--- src/rtl/fetch_pkg.sv ---
// Shared fetch/decode definitions.
//   ADDR_W, DATA_W : default PC and instruction widths
//   NOP_INSTR      : bubble instruction (addi x0,x0,0)
//   INSTR_BYTES    : PC increment per fetched instruction
//   ifid_t         : IF/ID pipeline register contents {pc, pc4, instr, valid}
package fetch_pkg;

  localparam int unsigned ADDR_W      = 8;
  localparam int unsigned DATA_W      = 32;
  localparam int unsigned INSTR_BYTES = 4;

  localparam logic [DATA_W-1:0] NOP_INSTR = 32'h0000_0013;

  typedef struct packed {
    logic [ADDR_W-1:0] pc;
    logic [ADDR_W-1:0] pc4;
    logic [DATA_W-1:0] instr;
    logic              valid;
  } ifid_t;

  // Bubble contents: zero PC fields, NOP, not valid.
  function automatic ifid_t ifid_bubble(input logic [DATA_W-1:0] nop);
    ifid_t b;
    b.pc    = '0;
    b.pc4   = '0;
    b.instr = nop;
    b.valid = 1'b0;
    return b;
  endfunction

endpackage

--- src/rtl/fetch_stage_if.sv ---
// Instruction-ROM bus between the fetch stage and an asynchronous ROM.
//   imem_addr : byte address driven by fetch (master)
//   imem_data : read data returned combinationally by the ROM (slave)
interface fetch_stage_if #(
  parameter int unsigned ADDRESS_WIDTH = 8,
  parameter int unsigned DATA_WIDTH    = 32
);

  logic [ADDRESS_WIDTH-1:0] imem_addr;
  logic [DATA_WIDTH-1:0]    imem_data;

  modport master (
    output imem_addr,
    input  imem_data
  );

  modport slave (
    input  imem_addr,
    output imem_data
  );

endinterface

--- src/rtl/if_id_reg.sv ---
// IF/ID pipeline register with hold / bubble / load control.
//   clk, rst_n : clock and asynchronous active-low reset (resets to bubble)
//   hold       : keep current contents
//   bubble     : replace contents with a bubble (wins over hold)
//   load_data  : contents captured when neither hold nor bubble
//   ifid       : registered contents
module if_id_reg
  import fetch_pkg::*;
#(
  parameter logic [DATA_W-1:0] BUBBLE_INSTR = fetch_pkg::NOP_INSTR
) (
  input  logic  clk,
  input  logic  rst_n,
  input  logic  hold,
  input  logic  bubble,
  input  ifid_t load_data,
  output ifid_t ifid
);

  ifid_t ifid_d, ifid_q;

  always_comb begin
    ifid_d = ifid_q;
    if (bubble) begin
      ifid_d = ifid_bubble(BUBBLE_INSTR);
    end else if (!hold) begin
      ifid_d = load_data;
    end
  end

  always_ff @(posedge clk or negedge rst_n) begin
    if (!rst_n) begin
      ifid_q <= ifid_bubble(BUBBLE_INSTR);
    end else begin
      ifid_q <= ifid_d;
    end
  end

  assign ifid = ifid_q;

endmodule

--- src/rtl/fetch_stage.sv ---
// Instruction-fetch stage: owns the PC, drives the asynchronous instruction ROM address
// and captures the returned word into the IF/ID register. Handles stall, flush and
// branch/jump redirect (redirect > flush > stall > normal fetch).
//   clk, rst_n        : clock, asynchronous active-low reset
//   imem              : ROM bus (imem_addr = pc, imem_data same cycle)
//   stall_i           : hold pc and IF/ID
//   flush_i           : bubble IF/ID; pc still advances unless stalled
//   redirect_valid_i  : load pc with redirect_pc_i and bubble IF/ID
//   redirect_pc_i     : redirect target byte address
//   if_id_*_o         : IF/ID contents (pc, pc+4, instruction, valid)
//   misalign_o        : sticky misaligned-redirect flag
// Optional build macro FETCH_ALIGN_CHECK_EN: clears redirect_pc_i[1:0] on load and raises
// misalign_o when they were nonzero. Without it the target is loaded verbatim and
// misalign_o is tied low.
module fetch_stage #(
  parameter int unsigned               ADDRESS_WIDTH = 8,
  parameter int unsigned               DATA_WIDTH    = 32,
  parameter logic [ADDRESS_WIDTH-1:0]  RESET_PC      = '0,
  parameter logic [DATA_WIDTH-1:0]     NOP_INSTR     = 32'h0000_0013
) (
  input  logic                     clk,
  input  logic                     rst_n,
  fetch_stage_if.master            imem,
  input  logic                     stall_i,
  input  logic                     flush_i,
  input  logic                     redirect_valid_i,
  input  logic [ADDRESS_WIDTH-1:0] redirect_pc_i,
  output logic [ADDRESS_WIDTH-1:0] if_id_pc_o,
  output logic [ADDRESS_WIDTH-1:0] if_id_pc4_o,
  output logic [DATA_WIDTH-1:0]    if_id_instr_o,
  output logic                     if_id_valid_o,
  output logic                     misalign_o
);

  import fetch_pkg::ifid_t;
  import fetch_pkg::INSTR_BYTES;

  logic [ADDRESS_WIDTH-1:0] pc_d, pc_q;
  logic [ADDRESS_WIDTH-1:0] pc_plus4;
  logic [ADDRESS_WIDTH-1:0] redirect_target;
  ifid_t                    load_data;
  ifid_t                    ifid;
  logic                     ifid_bubble_en;
  logic                     ifid_hold;

  // Wraps modulo 2**ADDRESS_WIDTH.
  assign pc_plus4 = pc_q + ADDRESS_WIDTH'(INSTR_BYTES);

`ifdef FETCH_ALIGN_CHECK_EN
  logic misalign_d, misalign_q;

  assign redirect_target = {redirect_pc_i[ADDRESS_WIDTH-1:2], 2'b00};
  assign misalign_d      = misalign_q | (redirect_valid_i & (|redirect_pc_i[1:0]));

  always_ff @(posedge clk or negedge rst_n) begin
    if (!rst_n) begin
      misalign_q <= 1'b0;
    end else begin
      misalign_q <= misalign_d;
    end
  end

  assign misalign_o = misalign_q;
`else
  assign redirect_target = redirect_pc_i;
  assign misalign_o      = 1'b0;
`endif

  // Flush with stall still holds pc; redirect overrides both.
  always_comb begin
    pc_d = pc_plus4;
    if (redirect_valid_i) begin
      pc_d = redirect_target;
    end else if (stall_i) begin
      pc_d = pc_q;
    end
  end

  always_ff @(posedge clk or negedge rst_n) begin
    if (!rst_n) begin
      pc_q <= RESET_PC;
    end else begin
      pc_q <= pc_d;
    end
  end

  assign imem.imem_addr = pc_q;

  assign ifid_bubble_en = redirect_valid_i | flush_i;
  assign ifid_hold      = stall_i;

  always_comb begin
    load_data.pc    = pc_q;
    load_data.pc4   = pc_plus4;
    load_data.instr = imem.imem_data;
    load_data.valid = 1'b1;
  end

  if_id_reg #(
    .BUBBLE_INSTR(NOP_INSTR)
  ) u_if_id_reg (
    .clk      (clk),
    .rst_n    (rst_n),
    .hold     (ifid_hold),
    .bubble   (ifid_bubble_en),
    .load_data(load_data),
    .ifid     (ifid)
  );

  assign if_id_pc_o    = ifid.pc;
  assign if_id_pc4_o   = ifid.pc4;
  assign if_id_instr_o = ifid.instr;
  assign if_id_valid_o = ifid.valid;

endmodule

--- src/flat_wrapper.sv ---
// flat-port wrapper written by rule: the top's interface ports become plain ports
module fetch_stage_flat import fetch_pkg::ifid_t; import fetch_pkg::INSTR_BYTES;
#(
  parameter int unsigned               ADDRESS_WIDTH = 8,
  parameter int unsigned               DATA_WIDTH    = 32,
  parameter logic [ADDRESS_WIDTH-1:0]  RESET_PC      = '0,
  parameter logic [DATA_WIDTH-1:0]     NOP_INSTR     = 32'h0000_0013
)
  (clk, rst_n, stall_i, flush_i, redirect_valid_i, redirect_pc_i, if_id_pc_o, if_id_pc4_o, if_id_instr_o, if_id_valid_o, misalign_o, imem_imem_addr, imem_imem_data);
  fetch_stage_if #(.ADDRESS_WIDTH(ADDRESS_WIDTH), .DATA_WIDTH(DATA_WIDTH)) imem_i ();
  input  logic clk;
  input  logic rst_n;
  input  logic stall_i;
  input  logic flush_i;
  input  logic redirect_valid_i;
  input  logic [ADDRESS_WIDTH-1:0] redirect_pc_i;
  output logic [ADDRESS_WIDTH-1:0] if_id_pc_o;
  output logic [ADDRESS_WIDTH-1:0] if_id_pc4_o;
  output logic [DATA_WIDTH-1:0] if_id_instr_o;
  output logic if_id_valid_o;
  output logic misalign_o;
  output wire logic [$bits(imem_i.imem_addr)-1:0] imem_imem_addr;
  input wire logic [$bits(imem_i.imem_data)-1:0] imem_imem_data;
  assign imem_imem_addr = imem_i.imem_addr;
  assign imem_i.imem_data = imem_imem_data;
  fetch_stage #(.ADDRESS_WIDTH(ADDRESS_WIDTH), .DATA_WIDTH(DATA_WIDTH), .RESET_PC(RESET_PC), .NOP_INSTR(NOP_INSTR)) u_core (.clk(clk), .rst_n(rst_n), .imem(imem_i), .stall_i(stall_i), .flush_i(flush_i), .redirect_valid_i(redirect_valid_i), .redirect_pc_i(redirect_pc_i), .if_id_pc_o(if_id_pc_o), .if_id_pc4_o(if_id_pc4_o), .if_id_instr_o(if_id_instr_o), .if_id_valid_o(if_id_valid_o), .misalign_o(misalign_o));
endmodule
--- config.mk ---
export PLATFORM = asap7
export DESIGN_NAME = fetch_stage_flat
export DESIGN_NICKNAME = d
export VERILOG_FILES = /design/src/rtl/fetch_pkg.sv /design/src/rtl/fetch_stage_if.sv /design/src/rtl/if_id_reg.sv /design/src/rtl/fetch_stage.sv /design/src/flat_wrapper.sv
export SDC_FILE = /design/constraint.sdc
export NUM_CORES = 1
export LEC_CHECK = 0
export ABC_AREA = 1
export BUFFER_PORTS_ARGS = -buffer_cell BUFx2_ASAP7_75t_R
export CORE_ASPECT_RATIO = 1.5
export CORE_MARGIN = 1.5
export CORE_UTILIZATION = 41
export CORNER = BC
export DETAILED_ROUTE_END_ITERATION = 16
export PLACE_DENSITY = 0.63
export SYNTH_ARGS = -nofsm -noshare
export SYNTH_HDL_FRONTEND = slang
export SYNTH_HIERARCHICAL = 1
export SYNTH_MINIMUM_KEEP_SIZE = 0
export SYNTH_SLANG_ARGS = --single-unit
--- constraint.sdc ---
# times in ps, capacitances in fF
create_clock -name clk -period 170 [get_ports clk]
set_input_delay 42.5 -clock clk [delete_from_list [all_inputs] [get_ports clk]]
set_output_delay 42.5 -clock clk [all_outputs]
set_load 1 [all_outputs]
# After elaboration in Yosys (flattened, before gate mapping)
# Index checks and enable logic that the tools add are counted.
dict set report op_classes {
  n_addsub 1
  n_eq_ne 2
  n_bitwise 1
  muxes 4
}
# op count
set ops {}
lappend ops {{49-bit 2-to-1 mux} 2}
lappend ops {{8-bit 2-to-1 mux} 2}
lappend ops {{8-bit by 3-bit adder with 8-bit output (second input constant)} 1}
lappend ops {{2-bit by 1-bit != test with 1-bit output (second input constant)} 2}
lappend ops {{1-bit OR} 1}
dict set report word_totals {
  ff_bits 57
}

# Longest topological paths before layout
# Gate-level depths: netlist of the first run.
dict set report depth {
  word_depth 3
  depth_mapped 6
  mapped_depth_nobuf 6
}

# Hierarchy
# The synthesis of the first run kept the hierarchy.
# module area_each_um2 seq_area_each_um2 n_inst cells_per_inst
set by_module_without_submodules {}
lappend by_module_without_submodules {if_id_reg 38.593 18.575 1 264}
lappend by_module_without_submodules {fetch_stage 7.538 3.033 1 56}

# Least setup slack after synthesis of the first run
# No wires, ideal clock.
dict set report synth_timing {
  kind {in2reg}
  startpoint {input port redirect_valid_i}
  endpoint {register u_core.u_if_id_reg.ifid_q, in the netlist u_core/u_if_id_reg/ifid[15]}
  path_stages 5
  path_slack_ps 13.7
  arrival_ps 141.0
  setup_time_ps 15.3
  required_time_ps 154.7
  path_cell_list {BUFx3 -> OR2x2 -> BUFx6f -> BUFx3 -> AOI21x1}
}
dict set report synth_between {
  elab_chain_cells 2
  word_cells_on_any_way 3
}
# item line_no
set synth_rtl {}
lappend synth_rtl {{start, declared} flat_wrapper.sv:15} ;# input logic redirect_valid_i;
lappend synth_rtl {{1-bit OR *} fetch_stage.sv:89} ;# assign ifid_bubble_en = redirect_valid_i | flush_i;
lappend synth_rtl {{named net u_core.ifid_bubble_en} fetch_stage.sv:43} ;# logic ifid_bubble_en;
lappend synth_rtl {{2-bit by 1-bit != test with 1-bit output (no line) / 49-bit 2-to-1 mux (equally long branches)} --}
lappend synth_rtl {{end signal, assigned} if_id_reg.sv:33} ;# ifid_q <= ifid_bubble(BUBBLE_INSTR);
lappend synth_rtl {{end signal, assigned} if_id_reg.sv:35} ;# ifid_q <= ifid_d;
lappend synth_rtl {{end, declared} if_id_reg.sv:20} ;# ifid_t ifid_d, ifid_q;
# Mark *: on every way through the listed nets, which the timed path passes. The rest lies on a longest branch.
# A chain may end at the register's enable or synchronous reset.

# Final worst setup path of the first run
dict set report layout_timing {
  startpoint {register u_core.pc_q[2] (netlist: u_core/imem.imem_addr[2])}
  endpoint {output port imem_imem_addr[2]}
}
# item line_no
set layout_lines {}
lappend layout_lines {{start, declared} fetch_stage.sv:38} ;# logic [ADDRESS_WIDTH-1:0] pc_d, pc_q;
lappend layout_lines {{start signal, assigned} fetch_stage.sv:83} ;# pc_q <= pc_d;
lappend layout_lines {{end, declared} flat_wrapper.sv:22} ;# output wire logic [$bits(imem_i.imem_addr)-1:0] imem_imem_addr;
# No word-level cell between the ends.

==> load_flow_metrics.sql, run 1 <==
INSERT INTO impl_metrics (metric_group, metric, value, unit) VALUES
('timing', 'grt_setup_unrepaired', 'yes', ''),
('clock_network', 'htreeDepth', '3', ''),
('critical_path', 'critical_path_required', '128', 'ps'),
('power', 'max-vdd-ir-drop', '4769', 'µV'),
('critical_path', 'crit_slowest_cell', 'DFFASRHQNx1', ''),
('synthesis', 'ys_top_cells_by_area', 'DFFASRHQNx1 (47%), NAND2x1 (18%), NAND3x1 (8.7%)', ''),
('detailed_routing', 'post_drt_via_cell_ratio', '5.303', ''),
('critical_path', 'path_depth', '3', ''),
('synthesis', 'number_of_unique_standard_cell_types_used_by_synthesis', '25', ''),
('placement', 'port_buffer_count', '101', ''),
('timing', 'final.min_clock_period', '170.8', 'ps'),
('synthesis', 'netlist_instances', '320', ''),
('timing', 'final-hold-violation-count', '0', ''),
('critical_path', 'timing.reg2reg.setup_slack', '10', 'ps'),
('critical_path', 'critical_path_s_largest_stage_delay', '44', 'ps'),
('job', 'max_cap_viol_count', '0', ''),
('clock_network', 'insertion_delay', '45', 'ps'),
('clock_network', 'clkTransAtPathRegs', '15', 'ps'),
('timing', 'fin_crit_sh', '100.5', '%'),
('die', 'die-height', '15.99', 'µm'),
('placement', 'globalplace.congestion', '0.5189', ''),
('critical_path', 'crit_fanout', '4', ''),
('synthesis', 'synth_warnings', '34', ''),
('detailed_routing', 'drt-total-wl', '977', 'µm'),
('global_routing', 'groute.usage.overall', '6.538', '%'),
('die', 'ioPinCount', '103', ''),
('finish', 'layout.cells.non_filler', '595', ''),
('timing', 'max_clock_freq', '5855', 'MHz'),
('critical_path', 'worstRegToRegCells', '8', ''),
('clock_network', 'cts-root-buf', 'BUFx4', ''),
('synthesis', 'synth.largest_area_cell', 'DFFASRHQNx1', ''),
('synthesis', 'synth_comb_area_leader', 'simple AND/OR/NAND/NOR gates', ''),
('timing', 'final-setup-viol-count', '1', ''),
('finish', 'final_nets', '541', ''),
('critical_path', 'worst_path_top_cell_family_by_delay', 'flip-flops', ''),
('clock_network', 'cts_inserted_buffers', '9', ''),
('finish', 'fillerInstances', '638', ''),
('detailed_routing', 'avgRoutedWirePerCell', '1.642', 'µm'),
('outcome', 'violations', 'setup timing', ''),
('synthesis', 'synth-adder-area-share', '0', '%'),
('placement', 'detailedPlacementHpwl', '775.1', 'µm'),
('power', 'cellLeakagePower', '29.24', 'nW'),
('detailed_routing', 'initial_drc_count', '44', ''),
('finish', 'antennaDiodeCount', '0', ''),
('hold_path', 'min_path_type', 'in -> async', ''),
('detailed_routing', 'dr_wl_m4', '70', 'µm'),
('timing', 'least_setup_slack_across_all_paths_after_layout', '-0.7896', 'ps'),
('synthesis', 'synth_top_cells_by_count', 'NAND2x1 (95), INVx1 (59), DFFASRHQNx1 (57), AOI21x1 (28), NAND3x1 (25)', ''),
('critical_path', 'cp-start-kind', 'flop', ''),
('critical_path', 'timing.setup.critical_path_class', 'reg -> out', ''),
('critical_path', 'worst_ep_arrival_time', '128', 'ps'),
('synthesis', 'synthesis.area_per_instance', '0.1442', 'µm²'),
('global_routing', 'first_global_vias', '3133', ''),
('synthesis', 'postSynthRegisterBits', '57', ''),
('synthesis', 'synth-xor-area-share', '1.738', '%'),
('detailed_routing', 'dr.pass1.iters', '2', ''),
('critical_path', 'critical_path.reg2reg.startpoint', 'u_core/imem.imem_addr[6]$_DFFE_PN0P_', ''),
('timing', 'worst_margin_pin_slew', '77.84', 'ps'),
('finish', 'drive_above_1_share', '32.93', '%'),
('detailed_routing', 'vias', '3155', ''),
('global_routing', 'globalRoute.totalOverflow', '0', ''),
('die', 'die_area', '186.4', 'µm²'),
('synthesis', 'synth.cell_area', '46.13', 'µm²'),
('outcome', 'run_status', 'finished, violations left', ''),
('die', 'placeableCoreArea', '109.6', 'µm²'),
('detailed_routing', 'drc', '0', ''),
('global_routing', 'grt_start_max_net_pins', '29', ''),
('detailed_routing', 'postRouteAntennaNets', '0', ''),
('synthesis', 'synth_simple_gate_area_share', '29.17', '%'),
('placement', 'placed_cells_incl_taps', '566', ''),
('global_routing', 'grt_pass1_wl', '1.551', 'mm');
registers in the layout (all words and copies together), names as in the netlist:
signal / cells
u_core/imem.imem_addr: 8
u_core/u_if_id_reg/ifid: 49
cell type report:
cell class / instances / share of cell area (%)
Timing Repair Buffer: 128 / 16.81
Clock inverter: 1 / 0.1192
Sequential cell: 57 / 35.34
Clock buffer: 15 / 2.909
Tap cell: 94 / 4.483
Inverter: 64 / 4.936
Tie cell: 59 / 4.220
Multi-Input combinational cell: 177 / 31.19
cells by family (layout without fill, tap and decap cells):
| family | after synthesis | after routing |
|---|---|---|
| and+or+nand+nor | 131 | 131 |
| xor gates and xnor gates | 5 | 5 |
| DFF | 57 | 57 |
| AOI/OAI and AO/OA | 41 | 41 |
| other | 3 | 59 |
| buffers and inverters | 83 | 208 |
layer usage:
metal | global-route usage, % | vias to the layer above | share of wire (%)
M1 | - | 1243 | -
M2 | 11.96 | 1690 | 34
M5 | 3.101 | 0 | 6.0
M6 | 0 | 0 | 0
M4 | 2.567 | 65 | 7.2
M3 | 14.11 | 157 | 53
M7 | 0 | - | 0
metrics by stage:
| step | instance area, µm² | hold slack (ps) | utilization, % | total power (W) | TNS (ps) |
|---|---|---|---|---|---|
| 6_report | 61.15 | 5.809 | 55.77 | 0.001055 | -0.7896 |
| 5_1_grt | 61.15 | 5.361 | 55.77 | 0.001094 | -9.728 |
| 4_1_cts | 60.19 | 5.161 | 54.89 | 0.001047 | -3.588 |
| 3_5_place_dp | 58.00 | 47.51 | 52.90 | 0.0006069 | 0 |
| 3_3_place_gp | 58.00 | 47.24 | 52.90 | 0.0006060 | 0 |
| 2_1_floorplan | 48.58 | 16.71 | - | 0.0005316 | 0 |
repair_timing:
item                       in CTS  in global routing
setup buffers                   3                 10
setup endpoints to repair       5                  6
hold buffers                    0                  0
resized for setup               5                  3
worst register-to-register path: stages, from the launching register on:
cell         delay [ps]
DFFASRHQNx1          48
INVx2                13
BUFx3                16
BUFx3                12
NAND3x1              12
XOR2x2               23
INVx1                 8
NAND2x1               7
NAND2x1              10
power by group:
part | internal, W | switching [W] | total [W]
clock network | 0.000256 | 0.000179 | 0.000435
logic | 0.000109 | 0.000152 | 0.000260
registers | 0.000350 | 0.0000102 | 0.000360
layout by cell type, fill, tap and decap left out, types with 5 or more instances in the layout:
cell type and instances:
TIEHIx1 58, DFFASRHQNx1 57, BUFx6f 9, BUFx4 9, BUFx3 20, NAND2x1 95
XOR2x2 5, NAND3x1 25, INVx1 55, BUFx2 102, INVx2 6, AOI21x1 28
how the worst max path moves through the flow:
stage                     slack, ps                                  from                                       to
final                          -0.8  u_core/imem.imem_addr[2]$_DFFE_PN0P_                        imem_imem_addr[2]
after global routing             -7  u_core/imem.imem_addr[2]$_DFFE_PN0P_                        imem_imem_addr[2]
after CTS                        -4  u_core/imem.imem_addr[2]$_DFFE_PN0P_                        imem_imem_addr[2]
after detailed placement         19                      redirect_valid_i   u_core/u_if_id_reg/ifid[2]$_DFFE_PN1P_
after global placement           20                               stall_i     u_core/imem.imem_addr[4]$_DFFE_PN0P_
after floorplan                  14                      redirect_valid_i  u_core/u_if_id_reg/ifid[15]$_DFFE_PN0P_
Power figures use the tool's default switching activity.
==> inputs of run 2 (changes only) <==
--- a/config.mk
+++ b/config.mk
@@ -7,12 +7,14 @@
 export LEC_CHECK = 0
 export ABC_AREA = 1
 export BUFFER_PORTS_ARGS = -buffer_cell BUFx2_ASAP7_75t_R
+export CELL_PAD_IN_SITES_DETAIL_PLACEMENT = 0
+export CELL_PAD_IN_SITES_GLOBAL_PLACEMENT = 1
 export CORE_ASPECT_RATIO = 1.5
 export CORE_MARGIN = 1.5
 export CORE_UTILIZATION = 41
 export CORNER = BC
 export DETAILED_ROUTE_END_ITERATION = 16
-export PLACE_DENSITY = 0.63
+export PLACE_DENSITY = 0.78
 export SYNTH_ARGS = -nofsm -noshare
 export SYNTH_HDL_FRONTEND = slang
 export SYNTH_HIERARCHICAL = 1
==> load_flow_metrics.sql, run 2 (same netlist as run 1, synthesis figures left out) <==
INSERT INTO impl_metrics (metric_group, metric, value, unit) VALUES
('global_routing', 'groute.layer.m2.usage', '12.98', '%'),
('job', 'max_cap_viol_count', '0', ''),
('timing', 'final.min_clock_period', '167.6', 'ps'),
('timing', 'holdWs', '2.101', 'ps'),
('die', 'ioPinCount', '103', ''),
('finish', 'largest_register_ff_count', '49', ''),
('critical_path', 'crit_path_cell_chain', 'BUFx3, INVx3, BUFx3', ''),
('timing', 'fin_crit_sh', '98.58', '%'),
('detailed_routing', 'avgRoutedWirePerCell', '1.663', 'µm'),
('finish', 'most_frequent_standard_cell_in_the_layout_excluding_fill_and_tap_cells', 'BUFx2', ''),
('critical_path', 'worst_ep_arrival_time', '125', 'ps'),
('detailed_routing', 'drt-total-wl', '973', 'µm'),
('timing', 'grt_setup_unrepaired', 'yes', ''),
('timing', 'final-hold-violation-count', '0', ''),
('clock_network', 'cts-root-buf', 'BUFx4', ''),
('global_routing', 'groute.usage.overall', '6.605', '%'),
('die', 'die_width', '11.66', 'µm'),
('finish', 'layout.cell_area.non_filler', '59.95', 'µm²'),
('finish', 'drive_above_1_share', '31.57', '%'),
('power', 'p_per_area', '16540', 'mW/mm²'),
('placement', 'dp_worst_setup_slack', '17.68', 'ps'),
('finish', 'final_nets', '534', ''),
('die', 'placeableCoreArea', '109.6', 'µm²'),
('global_routing', 'grt_pass1_wl', '1.561', 'mm'),
('detailed_routing', 'dr.pass1.iters', '2', ''),
('critical_path', 'cp_most_frequent_cell', 'BUFx3', ''),
('critical_path', 'crit_fanout', '3', ''),
('critical_path', 'critPathCaptureType', 'primary output', ''),
('critical_path', 'critical_path_s_largest_stage_delay', '43', 'ps'),
('die', 'placementRows', '47', ''),
('detailed_routing', 'post_drt_via_cell_ratio', '5.253', ''),
('global_routing', 'm3_usage', '13.33', '%'),
('global_routing', 'grt_start_max_net_pins', '29', ''),
('global_routing', 'first_global_vias', '3065', ''),
('critical_path', 'critPathBufInv', '3', ''),
('global_routing', 'm4_resource_use_gr', '2.118', '%'),
('critical_path', 'timing.setup.critical_path_class', 'reg -> out', ''),
('timing', 'final-setup-viol-count', '0', ''),
('die', 'die_area', '186.4', 'µm²'),
('timing', 'max_clock_freq', '5967', 'MHz'),
('critical_path', 'critical_path_required', '128', 'ps'),
('critical_path', 'cp-start-kind', 'flop', ''),
('placement', 'detailedPlacementHpwl', '755', 'µm'),
('clock_network', 'clockBufferDepth', '2', ''),
('finish', 'synthToLayoutAreaGrowth', '29.96', '%'),
('finish', 'finalCoreUtilization', '54.68', '%'),
('global_routing', 'global_route.peak_usage_layer', 'M3', ''),
('critical_path', 'worst_path_top_cell_family_by_delay', 'flip-flops', ''),
('clock_network', 'htreeDepth', '3', ''),
('detailed_routing', 'initial_drc_count', '21', ''),
('power', 'max-vdd-ir-drop', '3895', 'µV'),
('timing', 'count_of_final_max_slew_check_failures', '0', ''),
('finish', 'fillerInstances', '663', ''),
('placement', 'globalplace.congestion', '0.5243', ''),
('clock_network', 'tritoncts_clock_tree', 'built', ''),
('placement', 'port_buffer_count', '101', ''),
('clock_network', 'insertion_delay', '44', 'ps'),
('clock_network', 'clkTransAtPathRegs', '15', 'ps'),
('global_routing', 'globalRoute.totalOverflow', '0', ''),
('clock_network', 'clock_sink_count', '57', ''),
('timing', 'timing.clock.skew', '1.852', 'ps'),
('timing', 'timing.slew.headroom', '82.00', '%'),
('finish', 'antennaDiodeCount', '0', ''),
('placement', 'place_area', '57.65', 'µm²'),
('power', 'cellLeakagePower', '28.19', 'nW'),
('clock_network', 'cts_inserted_buffers', '9', ''),
('hold_path', 'min_path_type', 'in -> async', ''),
('die', 'die-height', '15.99', 'µm'),
('timing', 'least_setup_slack_across_all_paths_after_layout', '2.417', 'ps'),
('outcome', 'run_status', 'finished, final reports clean', ''),
('detailed_routing', 'vias', '3073', ''),
('critical_path', 'crit_slowest_cell', 'DFFASRHQNx1', ''),
('detailed_routing', 'postRouteAntennaNets', '0', ''),
('detailed_routing', 'drc', '0', ''),
('die', 'initial_core_util', '42.07', '%'),
('finish', 'top_library_cells_by_usage_in_the_layout_fill_and_taps_aside', 'BUFx2 (101), NAND2x1 (95), TIEHIx1 (58), DFFASRHQNx1 (57), INVx1 (55)', ''),
('timing', 'worst_margin_pin_slew', '57.58', 'ps');
[run 2: cell count changes in the layout (fill, tap and decap cells not counted), sizes merged]
cell / change
BUF: -9
INV: -1
[run 2: where the power goes]
| group | internal [W] | switching (W) | total (W) |
|---|---|---|---|
| Clock | 0.000212 | 0.000172 | 0.000384 |
| Sequential | 0.000350 | 0.0000101 | 0.000360 |
| Combinational | 0.0000987 | 0.000149 | 0.000248 |
[run 2: path summary, 6_finish.rpt]
path,slack [ps],to,startpoint,depth (start not counted)
max,2,imem_imem_addr[2],u_core/imem.imem_addr[2]$_DFFE_PN0P_,3
min,2,u_core/u_if_id_reg/ifid[21]$_DFFE_PN0P_,rst_n,1
max reg2reg,17,u_core/u_if_id_reg/ifid[39]$_DFFE_PN0P_,u_core/imem.imem_addr[5]$_DFFE_PN0P_,7
min reg2reg,48,u_core/u_if_id_reg/ifid[9]$_DFFE_PN0P_,u_core/u_if_id_reg/ifid[9]$_DFFE_PN0P_,3
max in group asynchronous,119,u_core/imem.imem_addr[7]$_DFFE_PN0P_,rst_n,2
min in group clk,9,u_core/imem.imem_addr[0]$_DFFE_PN0P_,redirect_pc_i[0],2
[run 2: per-stage QoR]
stage               cells  total power (W)  TNS, ps
CTS                   580        0.0009901   -2.814
finish                585        0.0009917        0
global route          585         0.001028   -3.939
floorplan             376        0.0005316        0
detailed placement    564        0.0006042        0
global placement      564        0.0006025        0
[run 2: cell type report]
class                   instances  area (µm²)  area share (%)
flip-flops and latches         57       21.61           36.04
tie cells                      59       2.581           4.304
inverters                      64       3.018           5.034
multi-input cells             177       19.07           31.81
well taps                      94       2.741           4.572
repair buffers                121       9.419           15.71
clock buffers                  13       1.516           2.529
[run 2: metal layers]
layer  routed length (µm)  up-vias
M6                      0        0
M1                      -     1226
M5                     71        0
M2                    350     1636
M3                    490      142
M7                      0        -
M4                     60       69
[run 2: timing repair]
| action | in CTS | in global routing |
|---|---|---|
| gates resized for setup | 4 | 2 |
| pin swaps | 0 | 0 |
| endpoints found under the setup margin | 4 | 6 |
| setup buffers | 3 | 5 |
| hold endpoints to repair | 0 | 0 |
| hold buffers | 0 | 0 |
==> inputs of run 3 (changes only) <==
--- a/config.mk
+++ b/config.mk
@@ -7,11 +7,11 @@
 export LEC_CHECK = 0
 export ABC_AREA = 1
 export BUFFER_PORTS_ARGS = -buffer_cell BUFx2_ASAP7_75t_R
-export CELL_PAD_IN_SITES_DETAIL_PLACEMENT = 0
-export CELL_PAD_IN_SITES_GLOBAL_PLACEMENT = 1
+export CELL_PAD_IN_SITES_DETAIL_PLACEMENT = 2
+export CELL_PAD_IN_SITES_GLOBAL_PLACEMENT = 2
 export CORE_ASPECT_RATIO = 1.5
 export CORE_MARGIN = 1.5
-export CORE_UTILIZATION = 41
+export CORE_UTILIZATION = 34
 export CORNER = BC
 export DETAILED_ROUTE_END_ITERATION = 16
 export PLACE_DENSITY = 0.78
==> load_flow_metrics.sql, run 3 (same netlist as run 1, synthesis figures left out) <==
INSERT INTO impl_metrics (metric_group, metric, value, unit) VALUES
('timing', 'final.min_clock_period', '170.9', 'ps'),
('finish', 'top_library_cells_by_usage_in_the_layout_fill_and_taps_aside', 'BUFx2 (103), NAND2x1 (95), TIEHIx1 (58), DFFASRHQNx1 (57), INVx1 (54)', ''),
('finish', 'drive_above_1_share', '32.19', '%'),
('detailed_routing', 'initial_drc_count', '58', ''),
('critical_path', 'worst_path_top_cell_family_by_delay', 'flip-flops', ''),
('global_routing', 'globalRoute.totalOverflow', '0', ''),
('power', 'cellLeakagePower', '28.21', 'nW'),
('finish', 'finalCoreUtilization', '45.48', '%'),
('global_routing', 'first_global_vias', '3368', ''),
('placement', 'dp_worst_setup_slack', '17.10', 'ps'),
('outcome', 'run_status', 'finished, violations left', ''),
('power', 'p_per_area', '16380', 'mW/mm²'),
('clock_network', 'tritoncts_clock_tree', 'built', ''),
('outcome', 'violations', 'setup timing', ''),
('placement', 'port_buffer_count', '101', ''),
('critical_path', 'critical_path_s_largest_stage_delay', '44', 'ps'),
('critical_path', 'worstRegToRegCells', '7', ''),
('die', 'initial_core_util', '34.77', '%'),
('global_routing', 'grt_start_max_net_pins', '29', ''),
('critical_path', 'timing.setup.critical_path_class', 'reg -> out', ''),
('die', 'placementRows', '52', ''),
('clock_network', 'clockBufferDepth', '2', ''),
('timing', 'count_of_final_max_slew_check_failures', '0', ''),
('detailed_routing', 'avgRoutedWirePerCell', '1.891', 'µm'),
('timing', 'fin_crit_sh', '100.5', '%'),
('detailed_routing', 'postRouteAntennaNets', '0', ''),
('clock_network', 'clock_sink_count', '57', ''),
('clock_network', 'htreeDepth', '3', ''),
('detailed_routing', 'drt-total-wl', '1.131', 'mm'),
('timing', 'worst_margin_pin_slew', '85.43', 'ps'),
('critical_path', 'critical_path.reg2reg.endpoint', 'u_core/u_if_id_reg/ifid[39]$_DFFE_PN0P_', ''),
('detailed_routing', 'detailroute.wirelength.m3', '639', 'µm'),
('critical_path', 'cp-start-kind', 'flop', ''),
('power', 'pwr-share-seq', '36.5', '%'),
('power', 'internal_power', '0.0006511', 'W'),
('clock_network', 'hold_bufs_at_cts', '0', ''),
('detailed_routing', 'post_drt_via_cell_ratio', '5.256', ''),
('power', 'power.switching', '0.0003374', 'W'),
('finish', 'fillerInstances', '909', ''),
('clock_network', 'clkTransAtPathRegs', '14', 'ps'),
('die', 'die-height', '17.27', 'µm'),
('die', 'die_area', '216.0', 'µm²'),
('finish', 'layout.cell_area.non_filler', '60.35', 'µm²'),
('finish', 'final_nets', '536', ''),
('critical_path', 'critPathCaptureType', 'primary output', ''),
('clock_network', 'cts_inserted_buffers', '9', ''),
('finish', 'synthToLayoutAreaGrowth', '30.82', '%'),
('critical_path', 'critPathBufInv', '3', ''),
('timing', 'least_setup_slack_across_all_paths_after_layout', '-0.8814', 'ps'),
('detailed_routing', 'drc', '0', ''),
('detailed_routing', 'wirelength_m2', '334', 'µm'),
('critical_path', 'crit_path_end', 'imem_imem_addr[2]', ''),
('critical_path', 'path_depth', '3', ''),
('timing', 'max_clock_freq', '5852', 'MHz'),
('timing', 'timing.clock.skew', '2.717', 'ps'),
('critical_path', 'crit_slowest_cell', 'DFFASRHQNx1', ''),
('finish', 'antennaDiodeCount', '0', ''),
('hold_path', 'min_path_type', 'in -> async', ''),
('power', 'max-vdd-ir-drop', '3695', 'µV'),
('power', 'p_comb_share', '25.6', '%'),
('detailed_routing', 'dr_wl_m4', '92', 'µm'),
('detailed_routing', 'vias', '3143', ''),
('critical_path', 'worst_ep_arrival_time', '128', 'ps'),
('critical_path', 'critical_path.reg2reg.startpoint', 'u_core/imem.imem_addr[3]$_DFFE_PN0P_', ''),
('critical_path', 'critical_path_required', '128', 'ps'),
('timing', 'grt_setup_unrepaired', 'yes', ''),
('finish', 'largest_register_ff_count', '49', ''),
('die', 'ioPinCount', '103', ''),
('placement', 'detailedPlacementHpwl', '881.6', 'µm'),
('timing', 'final-hold-violation-count', '0', ''),
('clock_network', 'insertion_delay', '45', 'ps'),
('critical_path', 'crit_path_cell_chain', 'BUFx3, INVx3, BUFx6f', ''),
('global_routing', 'grt_pass1_wl', '1.717', 'mm'),
('power', 'clkPwrFrac', '37.9', '%'),
('critical_path', 'worstSetupStartpoint', 'u_core/imem.imem_addr[2]$_DFFE_PN0P_', ''),
('power', 'power.total', '0.0009885', 'W'),
('detailed_routing', 'dr.pass1.iters', '3', ''),
('die', 'die_width', '12.51', 'µm'),
('job', 'max_cap_viol_count', '0', ''),
('critical_path', 'crit_fanout', '4', ''),
('die', 'placeableCoreArea', '132.7', 'µm²'),
('timing', 'final-setup-viol-count', '1', ''),
('placement', 'place_area', '57.91', 'µm²'),
('power', 'p_sw_share', '34.13', '%'),
('finish', 'most_frequent_standard_cell_in_the_layout_excluding_fill_and_tap_cells', 'BUFx2', ''),
('placement', 'globalplace.congestion', '0.4991', ''),
('global_routing', 'groute.usage.overall', '6.415', '%'),
('critical_path', 'timing.reg2reg.setup_slack', '11', 'ps'),
('clock_network', 'cts-root-buf', 'BUFx4', ''),
('timing', 'timing.slew.headroom', '73.30', '%');
run 3: per-stage QoR:
stage / hold WS [ps] / setup TNS [ps] / std cells
floorplan: 16.71 / 0 / 376
global placement: 47.51 / 0 / 575
detailed placement: 47.90 / 0 / 575
CTS: 6.378 / -3.385 / 592
global route: 3.266 / -8.173 / 598
finish: 4.772 / -0.8814 / 598
run 3: power by group through the flow:
stage	Combinational, W	Clock (W)	Sequential (W)
4_1_cts	0.000245	0.000378	0.000361
5_1_grt	0.000268	0.000393	0.000362
2_1_floorplan	0.000161	0	0.000370
3_3_place_gp	0.000233	0	0.000370
3_5_place_dp	0.000236	0	0.000371
6_report	0.000253	0.000375	0.000361
run 3: how the worst min path moves through the flow:
stage	from	to	slack [ps]
after floorplan	rst_n	u_core/u_if_id_reg/ifid[1]$_DFFE_PN1P_	17
after global placement	u_core/u_if_id_reg/ifid[36]$_DFFE_PN0P_	u_core/u_if_id_reg/ifid[36]$_DFFE_PN0P_	48
after detailed placement	u_core/u_if_id_reg/ifid[1]$_DFFE_PN1P_	u_core/u_if_id_reg/ifid[1]$_DFFE_PN1P_	48
after CTS	rst_n	u_core/u_if_id_reg/ifid[29]$_DFFE_PN0P_	6
after global routing	rst_n	u_core/u_if_id_reg/ifid[29]$_DFFE_PN0P_	3
final	rst_n	u_core/u_if_id_reg/ifid[29]$_DFFE_PN0P_	5
run 3: final cells by class:
class                      instances  area [µm²]  area share [%]
clock buffer                      14       1.487           2.464
inverter                          64       3.033           5.025
multi-input combinational        177       19.07           31.60
sequential                        57       21.61           35.81
tap                              104       3.033           5.025
tie                               59       2.581           4.276
timing repair buffer             123       9.535           15.80
run 3: worst reg2reg max path: stages (launching register included):
cell	delay [ps]
DFFASRHQNx1	46
BUFx3	19
NOR2x2	12
AND2x2	18
XOR2x2	21
INVx1	11
NAND2x1	9
NAND2x1	11
run 3: what timing repair did:
action	4_1_cts	5_1_grt
gates cloned	0	0
setup buffers	3	6
gates resized for setup	5	3
setup endpoints to repair	5	6
run 3: per-layer routing:
| metal | part of all wire (%) | global-route usage, % |
|---|---|---|
| M3 | 56 | 14.93 |
| M4 | 8.1 | 2.256 |
| M6 | 0 | 0 |
| M7 | 0 | 0 |
| M5 | 5.7 | 2.782 |
| M2 | 30 | 10.83 |
